==> config.mk <==
export PLATFORM = ihp-sg13g2
export DESIGN_NAME = mul_seq_shift_add
export DESIGN_NICKNAME = d
export VERILOG_FILES = /design/src/rtl/mul_seq_shift_add.sv
export SDC_FILE = /design/constraint.sdc
export NUM_CORES = 1
export LEC_CHECK = 0
export BUFFER_PORTS_ARGS = -buffer_cell sg13g2_buf_4
export CORE_ASPECT_RATIO = 0.75
export CORE_MARGIN = 18
export CORE_UTILIZATION = 50
export CTS_BUF_LIST = sg13g2_buf_4 sg13g2_buf_8
export DETAILED_ROUTE_END_ITERATION = 6
export HOLD_SLACK_MARGIN = 0.05
export PLACE_DENSITY_LB_ADDON = 0.25
export SETUP_SLACK_MARGIN = 0.3
export SLEW_MARGIN = 20
export SYNTH_ARGS = -nofsm -noshare
export SYNTH_HDL_FRONTEND = slang
export SYNTH_SLANG_ARGS = --single-unit
==> constraint.sdc <==
create_clock -name clk -period 3.93 [get_ports clk]
set_input_delay 0.393 -clock clk [delete_from_list [all_inputs] [get_ports clk]]
set_output_delay 0.393 -clock clk [all_outputs]
set_load 0.05 [all_outputs]
==> src/rtl/mul_seq_shift_add.sv <==
// rtl/mul_seq_shift_add.sv - sequential 32x32->64 shift-and-add multiplier driving an external ripple adder
// One partial-product accumulation per commit; each adder evaluation is given ADD_WAIT clocks to settle.
module mul_seq_shift_add #(
  parameter int WIDTH    = 32,
  parameter int ADD_WAIT = 1
) (
  input  logic                 clk,
  input  logic                 rst,
  input  logic                 start,
  input  logic [WIDTH-1:0]     a,
  input  logic [WIDTH-1:0]     b,
  output logic                 busy,
  output logic                 done,
  output logic [2*WIDTH-1:0]   product,
  output logic [WIDTH-1:0]     add_x,
  output logic [WIDTH-1:0]     add_y,
  output logic                 add_cin,
  input  logic [WIDTH-1:0]     add_s,
  input  logic                 add_cout
);

  typedef enum logic {IDLE, RUN} state_t;

  localparam logic [3:0] WCNT_LAST = 4'(ADD_WAIT - 1);
  localparam logic [5:0] STEP_LAST = 6'(WIDTH - 1);

  state_t               state_q, state_d;
  logic [WIDTH-1:0]     acc_hi_q, acc_hi_d;
  logic [WIDTH-1:0]     lo_q, lo_d;
  logic [WIDTH-1:0]     mcand_q, mcand_d;
  logic [5:0]           step_q, step_d;
  logic [3:0]           wcnt_q, wcnt_d;
  logic                 busy_q, busy_d;
  logic                 done_q, done_d;
  logic [2*WIDTH-1:0]   product_q, product_d;
  logic [2*WIDTH-1:0]   commit_val;

  // 33-bit adder result shifted right by one, with the retired multiplier bit dropping out of lo
  assign commit_val = {add_cout, add_s, lo_q[WIDTH-1:1]};

  always_comb begin
    state_d   = state_q;
    acc_hi_d  = acc_hi_q;
    lo_d      = lo_q;
    mcand_d   = mcand_q;
    step_d    = step_q;
    wcnt_d    = wcnt_q;
    busy_d    = busy_q;
    done_d    = 1'b0;
    product_d = product_q;
    case (state_q)
      IDLE: begin
        if (start) begin
          acc_hi_d = '0;
          lo_d     = a;
          mcand_d  = b;
          step_d   = '0;
          wcnt_d   = '0;
          busy_d   = 1'b1;
          state_d  = RUN;
        end
      end
      RUN: begin
        if (wcnt_q != WCNT_LAST) begin
          wcnt_d = wcnt_q + 4'd1;
        end else begin
          acc_hi_d = commit_val[2*WIDTH-1:WIDTH];
          lo_d     = commit_val[WIDTH-1:0];
          wcnt_d   = '0;
          step_d   = step_q + 6'd1;
          if (step_q == STEP_LAST) begin
            product_d = commit_val;
            done_d    = 1'b1;
            busy_d    = 1'b0;
            state_d   = IDLE;
          end
        end
      end
    endcase
  end

  always_ff @(posedge clk or posedge rst) begin
    if (rst) begin
      state_q   <= IDLE;
      acc_hi_q  <= '0;
      lo_q      <= '0;
      mcand_q   <= '0;
      step_q    <= '0;
      wcnt_q    <= '0;
      busy_q    <= 1'b0;
      done_q    <= 1'b0;
      product_q <= '0;
    end else begin
      state_q   <= state_d;
      acc_hi_q  <= acc_hi_d;
      lo_q      <= lo_d;
      mcand_q   <= mcand_d;
      step_q    <= step_d;
      wcnt_q    <= wcnt_d;
      busy_q    <= busy_d;
      done_q    <= done_d;
      product_q <= product_d;
    end
  end

  // Adder operands come from registers only, so they stay stable across a wait window
  assign add_x   = acc_hi_q;
  assign add_y   = lo_q[0] ? mcand_q : '0;
  assign add_cin = 1'b0;
  assign busy    = busy_q;
  assign done    = done_q;
  assign product = product_q;

endmodule

**After elaboration in Yosys (flattened, before gate mapping)**

Cells that the tools add are included.

- Output and inout bits: 131
- Input port bits: 100
- Register bits after elaboration: 173
- Word-level logic and storage cells: 46

- Bitwise gates (word level): 2
- Reductions and logical operators: 5
- Equality and inequality tests: 4
- Muxes and demuxes: 24
- Add/sub/neg operators: 2

Operators by type and width:

| operator | count |
|---|---|
| two-way mux 32 bit | 5 |
| case mux 32 bit (2 select lines) | 2 |
| two-way mux 6 bit | 2 |
| case mux 6 bit (2 select lines) | 1 |
| two-way mux 1 bit | 9 |
| two-way mux 4 bit | 2 |
| case mux 4 bit (2 select lines) | 1 |
| adder 6 x 1 -> 6 bit (second input constant) | 1 |
| == test 6 x 5 -> 1 bit (second input constant) | 1 |
| AND reduction 3 bit | 2 |
| adder 4 x 1 -> 4 bit (second input constant) | 1 |
| != test 2 bit (second input constant) | 2 |
| case mux 1 bit (2 select lines) | 2 |
| AND reduction 2 bit | 2 |
| nonzero test 4 bit | 1 |
| != test 2 x 1 -> 1 bit (second input constant) | 1 |
| inverter 1 bit | 2 |

**Longest topological paths before layout**

Gate-level depths: netlist of the first run.

- Depth in word-level cells: 4
- Mapped depth: 8
- Depth with buffers taken out: 4

**Worst setup path after synthesis of the first run**

OpenSTA, ideal clock, no wires.

- Kind: flip-flop to flip-flop
- Start point: reg wcnt_q[1]
- End point: reg product_q[0], in the netlist product[0]
- Setup time: 0.123 ns
- Path buffers: 3
- Arrival: 1.192 ns
- Cell stages (with the launch flop): 8
- Data required time: 3.807 ns
- Slack: 2.615 ns
- Cells stage by stage: dfrbpq_1 buf_2 nor3_2 nand4_1 nor3_2 buf_8 buf_8 mux2_1

- Longest elaborated chain between the ends: 3

RTL lines:

| what | line | text |
|---|---|---|
| start, declared | 32 | `logic [3:0] wcnt_q, wcnt_d;` |
| start signal, assigned | 99 | `wcnt_q <= wcnt_d;` |
| nonzero test 4 bit | 64 | `if (wcnt_q != WCNT_LAST) begin` |
| inverter 1 bit (no line) | -- |  |
| AND reduction 3 bit (no line) | -- |  |
| end signal, assigned | 102 | `product_q <= product_d;` |
| end, declared | 35 | `logic [2*WIDTH-1:0] product_q, product_d;` |

No other way between the ends.
A chain may end at the register's enable or synchronous reset.

**Worst setup path in the final report of the first run**

- Start point: reg wcnt_q[1]
- End point: reg product_q[19], in the netlist product[19]

Same word-level chain as after synthesis.

==> impl_metrics.csv, run 1 <==
group,metric,value,unit
power,p_int,4.42,mW
timing,clock_skew,0.00778,ns
critical_path,path_cells,"nor3_2 -> nand4_1 -> nor3_2 -> buf_1 -> buf_1 -> buf_1 -> mux2_1",
layout,nFillCells,1145,
routing,drtIter0Drc,357,
min_path,min_from,"add_s[13]",
power,power_frac_seq,52.8,%
critical_path,critPathRequiredTime,4.12,ns
floorplanning,chipHeight,177,µm
floorplanning,fp.coreArea,0.0262,mm²
grt,grt_max_degree,17,
yosys,syn_inst,623,
yosys,synthFlopType,"dfrbpq_1",
power,ir_drop,4.71,mV
floorplanning,io_pins,231,
critical_path,end_kind,"flip-flop",
timing,setup_ws,2.00,ns
clocking,insertion_delay,0.31,ns
placement,pre_cts_slack,1.99,ns
power,p_switching,1.56,mW
critical_path,cp_max_fo,8,
clocking,hold_buffers,0,
critical_path,r2r-end,"product[19]$_DFFE_PP0P_",
power,swShare,26.1,%
grt,antenna_found_initial,0,
yosys,synth_seq_cells,173,
routing,first_pass_iters,4,
clocking,htreeDepth,5,
routing,routed-via-count,5562,
layout,drive_gt1_share,29.6,%
floorplanning,tapCellCount,0,
clocking,clkTransAtPathRegs,0.03,ns
clocking,cts_resized,0,
power,power.density,333,mW/mm²
critical_path,r2r-start,"wcnt_q[1]$_DFFE_PP0P_",
power,p_clk_share,23.9,%
floorplanning,die_w,224,µm
power,total_power,5.98,mW
outcome,violations,"fanout limit",
power,p_leak,685,nW
routing,ant_nets,0,
placement,gp_congestion,0.548,
routing,routedWlPerCell,30.5,µm
timing,hold_ws,0.253,ns
timing,slew_viol_final,0,
yosys,synth_top_area_share,63.8,%
grt,grt_pass1_wl,44400,µm
routing,wl_metal3,12300,µm
layout,fin_util,68.5,%
yosys,synth_nets,723,
timing,hold_viol_final,0,
run,cap_violations,0,
yosys,synth.avg_cell_area,21.3,µm²
critical_path,max_stage_delay,0.29,ns
timing,max_freq,0.518,GHz
yosys,synth_common_cells,"173 x dfrbpq_1, 98 x nand2_1, 97 x mux2_1",
clocking,cts_sinks,173,
layout,layout.nets,1036,
critical_path,start_kind,"flip-flop",
clocking,cts_buffers,49,
yosys,post-synth-top-count-cell,"dfrbpq_1",
routing,wl_metal2,16100,µm
yosys,seq_area_frac_synth,63.8,%
min_path,min_path_cells,3,
layout,seq_area,0.00848,mm²
yosys,synth_area,0.0133,mm²
grt,grt_usage,9.71,%
clocking,postCtsSetupBuffers,0,
floorplanning,initial_core_util,50.6,%
routing,drc,0,
grt,grt_pass1_vias,5972,
timing,report.final.setup_viol,0,
critical_path,cp_slowest_cell,"nand4_1",
timing,worstMarginPinSlew,0.255,ns
layout,diodes,0,
grt,grt.overflow.total,0,
critical_path,cp.arrival,2.12,ns
clocking,clockBufferDepth,3,
layout,multi_input_comb_area,0.00436,mm²
timing,fin_crit_sh,49.1,%
floorplanning,die-area,0.0397,mm²
placement,portBuffers,229,
critical_path,worstSetupPathType,"flip-flop to flip-flop",
routing,wl_metal4,450,µm
timing,finalCriticalPeriod,1.93,ns
clocking,cts_tree,"done",
timing,slew_headroom,89.8,%
clocking,cts-root-buf,"buf_8",
yosys,synth_cell_types,24,
critical_path,reg2regPathDepth,7,
timing,fin_tns_setup,0,ns
power,pwr-share-comb,23.2,%
floorplanning,row_count,37,
layout,syn_to_final_growth,35.4,%
min_path,hp-class,"input pin to flip-flop",
timing,drv_fanout,1,
critical_path,cpMostUsedCell,"buf_1",
outcome,status,"finished with violations",
timing,rsz0062_at_grt,"false",
yosys,ys_warn_count,1,
critical_path,ff2ff_setup_slack,2.00,ns
routing,via_per_inst,5.87,
placement,dp_hpwl,23300,µm
yosys,synthTopCellsByArea,"dfrbpq_1 64%, mux2_1 13%, nand2_1 5.4%",
min_path,min_delay_worst_endpoint,"add_x[12]$_DFFE_PP0P_",
yosys,synth_top_area_cell,"dfrbpq_1",
routing,finalWirelength,28800,µm
power groups by stage:
stage,registers (mW),logic [mW],clock network [mW]
2_1_floorplan,3.41,0.603,0
3_3_place_gp,3.16,1.35,0
3_5_place_dp,3.18,1.39,0
4_1_cts,3.16,1.40,1.45
5_1_grt,3.19,1.50,1.53
6_report,3.16,1.39,1.43
layer usage:
layer / GRT usage (%) / share of wire, %
Metal2: 25.0 / 56
Metal3: 15.0 / 43
Metal4: 0.102 / 1.6
Metal5: 0 / 0
stage by stage:
stage | std cells | area (µm²)
global route | 947 | 18000
detailed placement | 885 | 16800
global placement | 885 | 16800
CTS | 947 | 18000
floorplan | 623 | 13300
finish | 947 | 18000
how the worst max path moves through the flow:
stage                               start                      end  slack [ns]  depth (start not counted)
finish              wcnt_q[1]$_DFFE_PP0P_  product[19]$_DFFE_PP0P_        2.00                          7
global route        wcnt_q[2]$_DFFE_PP0P_  product[35]$_DFFE_PP0P_        1.84                          7
detailed placement  wcnt_q[1]$_DFFE_PP0P_  product[19]$_DFFE_PP0P_        1.99                          7
CTS                 wcnt_q[1]$_DFFE_PP0P_  product[33]$_DFFE_PP0P_        2.00                          7
global placement    wcnt_q[1]$_DFFE_PP0P_  product[17]$_DFFE_PP0P_        2.07                          7
floorplan                             rst     add_x[0]$_DFFE_PP0P_        0.39                          1
sequential cells by signal, summed over array words and instances (netlist names):
signal	flops
busy	1
product	64
done	1
mcand_q	32
add_x	32
wcnt_q	4
lo_q	32
step_q	6
state_q	1
critical path, delay by kind of cell, from the launching register on:
family,cells,cell delay [ns]
flops,1,0.23
simple gates,3,0.68
mux,1,0.20
buf+inv,3,0.71
cells in the final DEF, fill, tap and decap left out:
cell type  instances
buf_4            229
dfrbpq_1         173
nand2_1           98
mux2_1            97
buf_1             78
o21ai_1           72
and2_1            67
buf_8             49
a21oi_1           35
inv_1             18
nand3_1            6
nor2_1             6
nor2b_1            3
nand2b_1           3
nor3_2             2
xor2_1             2
xnor2_1            2
nor4_1             1
nor3_1             1
and3_1             1
nand4_1            1
a21o_1             1
or2_1              1
tielo              1
logic make-up (layout without fill, tap and decap cells):
logic type             count (synthesis)  count (layout)  synth area share [%]
other                                  1               1                0.0546
buffers and inverters                 50             374                  3.33
AND/OR/NAND/NOR                      190             190                  11.7
flip-flops                           173             173                  63.8
multiplexers                          97              97                  13.2
XOR/XNOR                               4               4                 0.437
AO/OA/AOI/OAI                        108             108                  7.40
final cells by class:
cell class,count,area share (%)
Sequential cell,173,47.1
Clock inverter,13,0.393
Timing Repair Buffer,307,21.6
Clock buffer,49,6.43
Multi-Input combinational cell,399,24.2
Inverter,5,0.151
Tie cell,1,0.0404
(Power assumes the default switching activity.)
==> inputs of run 2 (changes only) <==
--- a/config.mk
+++ b/config.mk
@@ -8,7 +8,7 @@
 export BUFFER_PORTS_ARGS = -buffer_cell sg13g2_buf_4
 export CORE_ASPECT_RATIO = 0.75
 export CORE_MARGIN = 18
-export CORE_UTILIZATION = 50
+export CORE_UTILIZATION = 48
 export CTS_BUF_LIST = sg13g2_buf_4 sg13g2_buf_8
 export DETAILED_ROUTE_END_ITERATION = 6
 export HOLD_SLACK_MARGIN = 0.05
==> constraint.sdc (replaced) <==
create_clock -name clk -period 1.7 [get_ports clk]
set_input_delay 0.17 -clock clk [delete_from_list [all_inputs] [get_ports clk]]
set_output_delay 0.17 -clock clk [all_outputs]
set_load 0.05 [all_outputs]
==> impl_metrics.csv, run 2 (synthesis gave the netlist of run 1 again) <==
group,metric,value,unit
outcome,status,"finished with violations",
outcome,violations,"fanout limit",
critical_path,crit_buf_inv,3,
floorplanning,die-area,0.0411,mm²
critical_path,cp.arrival,1.52,ns
critical_path,cpMostUsedCell,"nor3_2",
clocking,cts_sinks,173,
placement,placed_cell_area,0.0170,mm²
timing,fin_crit_sh,79.0,%
routing,routedWlPerCell,30.6,µm
timing,clock_skew,0.00829,ns
layout,drive_gt1_share,30.0,%
layout,mostFrequentLayoutCell,"buf_4",
power,pwr-share-comb,24.3,%
timing,slew_viol_final,0,
timing,worstMarginPinSlew,0.242,ns
layout,fin_util,71.8,%
floorplanning,row_count,37,
power,ir_drop,12.5,mV
power,p_clk_share,23.7,%
floorplanning,die_w,228,µm
critical_path,cp_slowest_cell,"dfrbpq_1",
critical_path,cp_max_fo,8,
timing,max_freq,0.745,GHz
power,swShare,26.3,%
critical_path,max_stage_delay,0.23,ns
power,power.density,730,mW/mm²
power,p_int,10.4,mW
power,p_leak,668,nW
floorplanning,initial_core_util,49.6,%
critical_path,path_delay_family,"simple AND/OR/NAND/NOR gates",
timing,drv_fanout,1,
routing,drtIter0Drc,290,
clocking,clkTransAtPathRegs,0.03,ns
layout,most-common-layout-cells,"231 x buf_4, 173 x dfrbpq_1, 98 x nand2_1",
critical_path,path_cells,"nor3_2 -> nand4_1 -> nor3_2 -> buf_8 -> buf_4 -> buf_2 -> mux2_1",
clocking,cts_tree,"done",
routing,wl_metal2,18000,µm
routing,routed-via-count,5980,
grt,grt.overflow.total,0,
timing,finalCriticalPeriod,1.34,ns
routing,ant_nets,0,
grt,antenna_found_initial,0,
placement,gp_congestion,0.534,
power,power_frac_seq,52.0,%
clocking,cts_buffers,49,
clocking,htreeDepth,5,
layout,syn_to_final_growth,44.9,%
grt,grt_pass1_wl,47100,µm
clocking,insertion_delay,0.30,ns
routing,wl_metal4,719,µm
routing,drc,0,
min_path,hp-class,"input pin to flip-flop",
timing,hold_viol_final,0,
critical_path,worstSetupPathType,"flip-flop to flip-flop",
run,cap_violations,0,
floorplanning,tapCellCount,0,
placement,portBuffers,229,
grt,grt_max_degree,17,
floorplanning,fp.coreArea,0.0268,mm²
layout,finalInstanceArea,0.0192,mm²
timing,slew_headroom,90.3,%
routing,via_per_inst,5.80,
clocking,clockBufferDepth,3,
clocking,cts-root-buf,"buf_8",
grt,grt_usage,9.97,%
layout,diodes,0,
routing,first_pass_iters,4,
floorplanning,io_pins,231,
timing,report.final.setup_viol,0,
timing,rsz0062_at_grt,"false",
floorplanning,chipHeight,180,µm
timing,hold_ws,0.0691,ns
routing,finalWirelength,31500,µm
routing,wl_metal3,12800,µm
grt,grt_pass1_vias,6204,
timing,fin_tns_setup,0,ns
layout,largest_reg_flops,64,
critical_path,critPathRequiredTime,1.88,ns
placement,dp_hpwl,23100,µm
critical_path,end_kind,"flip-flop",
critical_path,start_kind,"flip-flop",
power,p_switching,3.69,mW
layout,layout.nets,1120,
run 2: cell types whose count changed in the layout (fill, tap and decap cells not counted), sizes merged:
cell	delta
dlygate4sd3	+57
buf	+27
run 2: worst paths after layout:
path | startpoint | slack (ns) | endpoint | depth (start not counted)
worst max-delay path | wcnt_q[2]$_DFFE_PP0P_ | 0.36 | product[14]$_DFFE_PP0P_ | 7
worst min-delay path | b[24] | 0.07 | mcand_q[24]$_DFFE_PP0P_ | 2
worst max register to register | wcnt_q[2]$_DFFE_PP0P_ | 0.36 | product[14]$_DFFE_PP0P_ | 7
worst min register to register | step_q[4]$_DFFE_PP0P_ | 0.29 | done$_DFF_PP0_ | 2
max in group asynchronous | rst | 1.00 | product[32]$_DFFE_PP0P_ | 5
min in group asynchronous | rst | 0.21 | add_x[28]$_DFFE_PP0P_ | 3
run 2: per-stage QoR:
| step | power, mW | setup slack (ns) | instances |
|---|---|---|---|
| 6_report | 14.1 | 0.357 | 1031 |
| 4_1_cts | 14.0 | 0.300 | 1012 |
| 2_1_floorplan | 9.24 | 0.385 | 623 |
| 3_5_place_dp | 10.6 | 0.104 | 910 |
| 3_3_place_gp | 10.5 | 0.181 | 910 |
| 5_1_grt | 14.6 | 0.299 | 1031 |
run 2: power groups by stage:
stage	Combinational [mW]	Sequential, mW	Clock (mW)
after floorplan	1.40	7.84	0
after global placement	3.17	7.30	0
after detailed placement	3.25	7.34	0
after CTS	3.34	7.30	3.34
after global routing	3.66	7.39	3.55
final	3.42	7.31	3.33
run 2: timing repair:
item / 4_1_cts / 5_1_grt
hold endpoints to repair: 65 / 18
pin swaps: 1 / 2
setup buffers: 1 / 1
resized for setup: 8 / 11
setup endpoints to repair: 52 / 89
hold buffers: 39 / 18
run 2: metal layers:
layer	share of wire [%]	global-route usage (%)
Metal2	57	25.8
Metal3	41	15.0
Metal4	2.3	0.125
Metal5	0	0
run 2: area by class of cell:
type | count | area (µm²)
fill | 1087 | 7540
timing repair buffer | 391 | 5130
tie | 1 | 7.26
clock inverter | 13 | 70.8
multi-input combinational | 399 | 4370
inverter | 5 | 32.7
clock buffer | 49 | 1160
sequential | 173 | 8480
==> inputs of run 3 (changes only) <==
--- a/config.mk
+++ b/config.mk
@@ -8,7 +8,7 @@
 export BUFFER_PORTS_ARGS = -buffer_cell sg13g2_buf_4
 export CORE_ASPECT_RATIO = 0.75
 export CORE_MARGIN = 18
-export CORE_UTILIZATION = 48
+export CORE_UTILIZATION = 50
 export CTS_BUF_LIST = sg13g2_buf_4 sg13g2_buf_8
 export DETAILED_ROUTE_END_ITERATION = 6
 export HOLD_SLACK_MARGIN = 0.05
==> constraint.sdc (replaced) <==
create_clock -name clk -period 1.4 [get_ports clk]
set_input_delay 0.14 -clock clk [delete_from_list [all_inputs] [get_ports clk]]
set_output_delay 0.14 -clock clk [all_outputs]
set_load 0.05 [all_outputs]
==> impl_metrics.csv, run 3 (synthesis gave the netlist of run 1 again) <==
group,metric,value,unit
grt,antenna_found_initial,0,
critical_path,path_delay_family,"simple AND/OR/NAND/NOR gates",
timing,fin_tns_setup,0,ns
layout,finalInstanceArea,0.0205,mm²
placement,placed_cell_area,0.0171,mm²
power,power.density,852,mW/mm²
critical_path,start_kind,"flip-flop",
critical_path,max_stage_delay,0.19,ns
outcome,violations,"fanout limit",
timing,hold_viol_final,0,
routing,routed-via-count,6220,
layout,drive_gt1_share,33.2,%
timing,slew_viol_final,0,
clocking,insertion_delay,0.30,ns
floorplanning,fp.coreArea,0.0262,mm²
grt,grt_pass1_vias,6614,
floorplanning,initial_core_util,50.6,%
layout,nFillCells,887,
layout,mostFrequentLayoutCell,"buf_4",
grt,grt.overflow.total,0,
layout,fin_util,78.2,%
critical_path,crit_buf_inv,2,
min_path,hp-class,"input pin to flip-flop",
routing,via_per_inst,5.84,
critical_path,path_cells,"nor3_2 -> nand4_1 -> nor3_2 -> buf_8 -> buf_4 -> mux2_1",
timing,rsz0062_at_grt,"true",
timing,worstMarginPinSlew,0.241,ns
critical_path,worstSetupPathType,"flip-flop to flip-flop",
timing,clock_skew,0.00671,ns
outcome,status,"finished with violations",
critical_path,end_kind,"flip-flop",
clocking,htreeDepth,5,
clocking,cts-root-buf,"buf_8",
clocking,clockBufferDepth,3,
clocking,cts_sinks,173,
floorplanning,row_count,37,
routing,ant_nets,0,
layout,layout.nets,1154,
routing,drc,0,
layout,diodes,0,
min_path,min_from,"a[20]",
critical_path,r2r-start,"wcnt_q[2]$_DFFE_PP0P_",
timing,slew_headroom,90.4,%
critical_path,endpoint,"product[44]$_DFFE_PP0P_",
timing,drv_fanout,1,
power,ir_drop,14.4,mV
routing,first_pass_iters,5,
routing,drtIter0Drc,345,
critical_path,ff2ff_setup_slack,0.22,ns
floorplanning,chipHeight,177,µm
timing,max_freq,0.844,GHz
critical_path,path_depth,6,
placement,portBuffers,229,
floorplanning,die-area,0.0397,mm²
run,cap_violations,0,
critical_path,cp.arrival,1.37,ns
clocking,cts_tree,"done",
critical_path,critPathLaunch,"wcnt_q[2]$_DFFE_PP0P_",
timing,report.final.setup_viol,0,
clocking,clkTransAtPathRegs,0.03,ns
floorplanning,tapCellCount,0,
layout,syn_to_final_growth,54.5,%
critical_path,cpMostUsedCell,"nor3_2",
placement,dp_hpwl,22900,µm
layout,largest_reg_flops,64,
timing,setup_ws,0.215,ns
floorplanning,die_w,224,µm
power,p_leak,609,nW
grt,grt_pass1_wl,49200,µm
grt,grt_usage,10.7,%
critical_path,reg2regPathDepth,6,
timing,finalCriticalPeriod,1.18,ns
placement,pre_cts_slack,0.0723,ns
layout,most-common-layout-cells,"211 x buf_4, 165 x dfrbpq_1, 98 x nand2_1",
timing,fin_crit_sh,84.6,%
placement,gp_congestion,0.546,
critical_path,cp_max_fo,8,
routing,routedWlPerCell,31.2,µm
critical_path,cp_slowest_cell,"dfrbpq_2",
floorplanning,io_pins,231,
critical_path,critPathRequiredTime,1.58,ns
routing,finalWirelength,33200,µm
grt,grt_max_degree,17,
critical_path,r2r-end,"product[44]$_DFFE_PP0P_",
clocking,cts_buffers,49,
## run 3: changes by cell type in the layout (fill, tap and decap cells not counted), moves of 7 or more
| cell | change |
|---|---|
| and2_2 | +7 |
| buf_8 | +39 |
| dlygate4sd3_1 | +30 |
| buf_4 | -20 |
| buf_1 | -25 |
| dfrbpq_1 | -8 |
| and2_1 | -7 |
| dfrbpq_2 | +8 |
## run 3: worst min path at each step
| stage | cells past startpoint | slack [ns] | to |
|---|---|---|---|
| after floorplan | 2 | 0.24 | add_x[0]$_DFFE_PP0P_ |
| after global placement | 2 | 0.27 | done$_DFF_PP0_ |
| after detailed placement | 2 | 0.27 | done$_DFF_PP0_ |
| after CTS | 3 | 0.05 | lo_q[28]$_DFFE_PP0P_ |
| after global routing | 3 | 0.05 | lo_q[20]$_DFFE_PP0P_ |
| final | 3 | 0.07 | lo_q[20]$_DFFE_PP0P_ |
## run 3: routing by layer
metal	share of wire, %	routed length [µm]	vias up	global-route usage (%)
Metal4	2.5	824	2	0.215
Metal3	40	13200	140	15.5
Metal2	58	19200	2959	28.7
Metal5	0.033	11	-	0
Metal1	-	-	3119	-
## run 3: repair_timing
item / CTS / global route
resized for setup: 61 / 55
hold buffers: 85 / 2
setup endpoints to repair: 176 / 162
pin swaps: 3 / 3
endpoints found under the hold margin: 117 / 2
setup buffers: 8 / 3
gates cloned: 0 / 0
## run 3: cell type report
class | count | area, µm² | area share, %
Tie cell | 1 | 7.26 | 0.0354
Inverter | 5 | 41.7 | 0.203
Clock buffer | 49 | 1160 | 5.63
Clock inverter | 13 | 70.8 | 0.345
Timing Repair Buffer | 425 | 6380 | 31.1
Multi-Input combinational cell | 399 | 4380 | 21.4
Sequential cell | 173 | 8490 | 41.4
## run 3: metrics by stage
stage,cells,hold WS (ns),total power [mW]
3_5_place_dp,905,0.270,12.8
2_1_floorplan,623,0.236,11.3
5_1_grt,1065,0.0531,18.1
4_1_cts,1060,0.0503,17.2
6_report,1065,0.0698,17.5
3_3_place_gp,905,0.267,12.7
## run 3: tightest hold or removal path: stages
cell and delay, ns:
buf_4 0.06, a21oi_1 0.08, o21ai_1 0.06
## run 3: power by group
part	switching [mW]	total (mW)	internal [mW]
Sequential	0.558	8.88	8.32
Combinational	2.56	4.55	1.99
Clock	1.47	4.06	2.59
Total	4.58	17.5	12.9
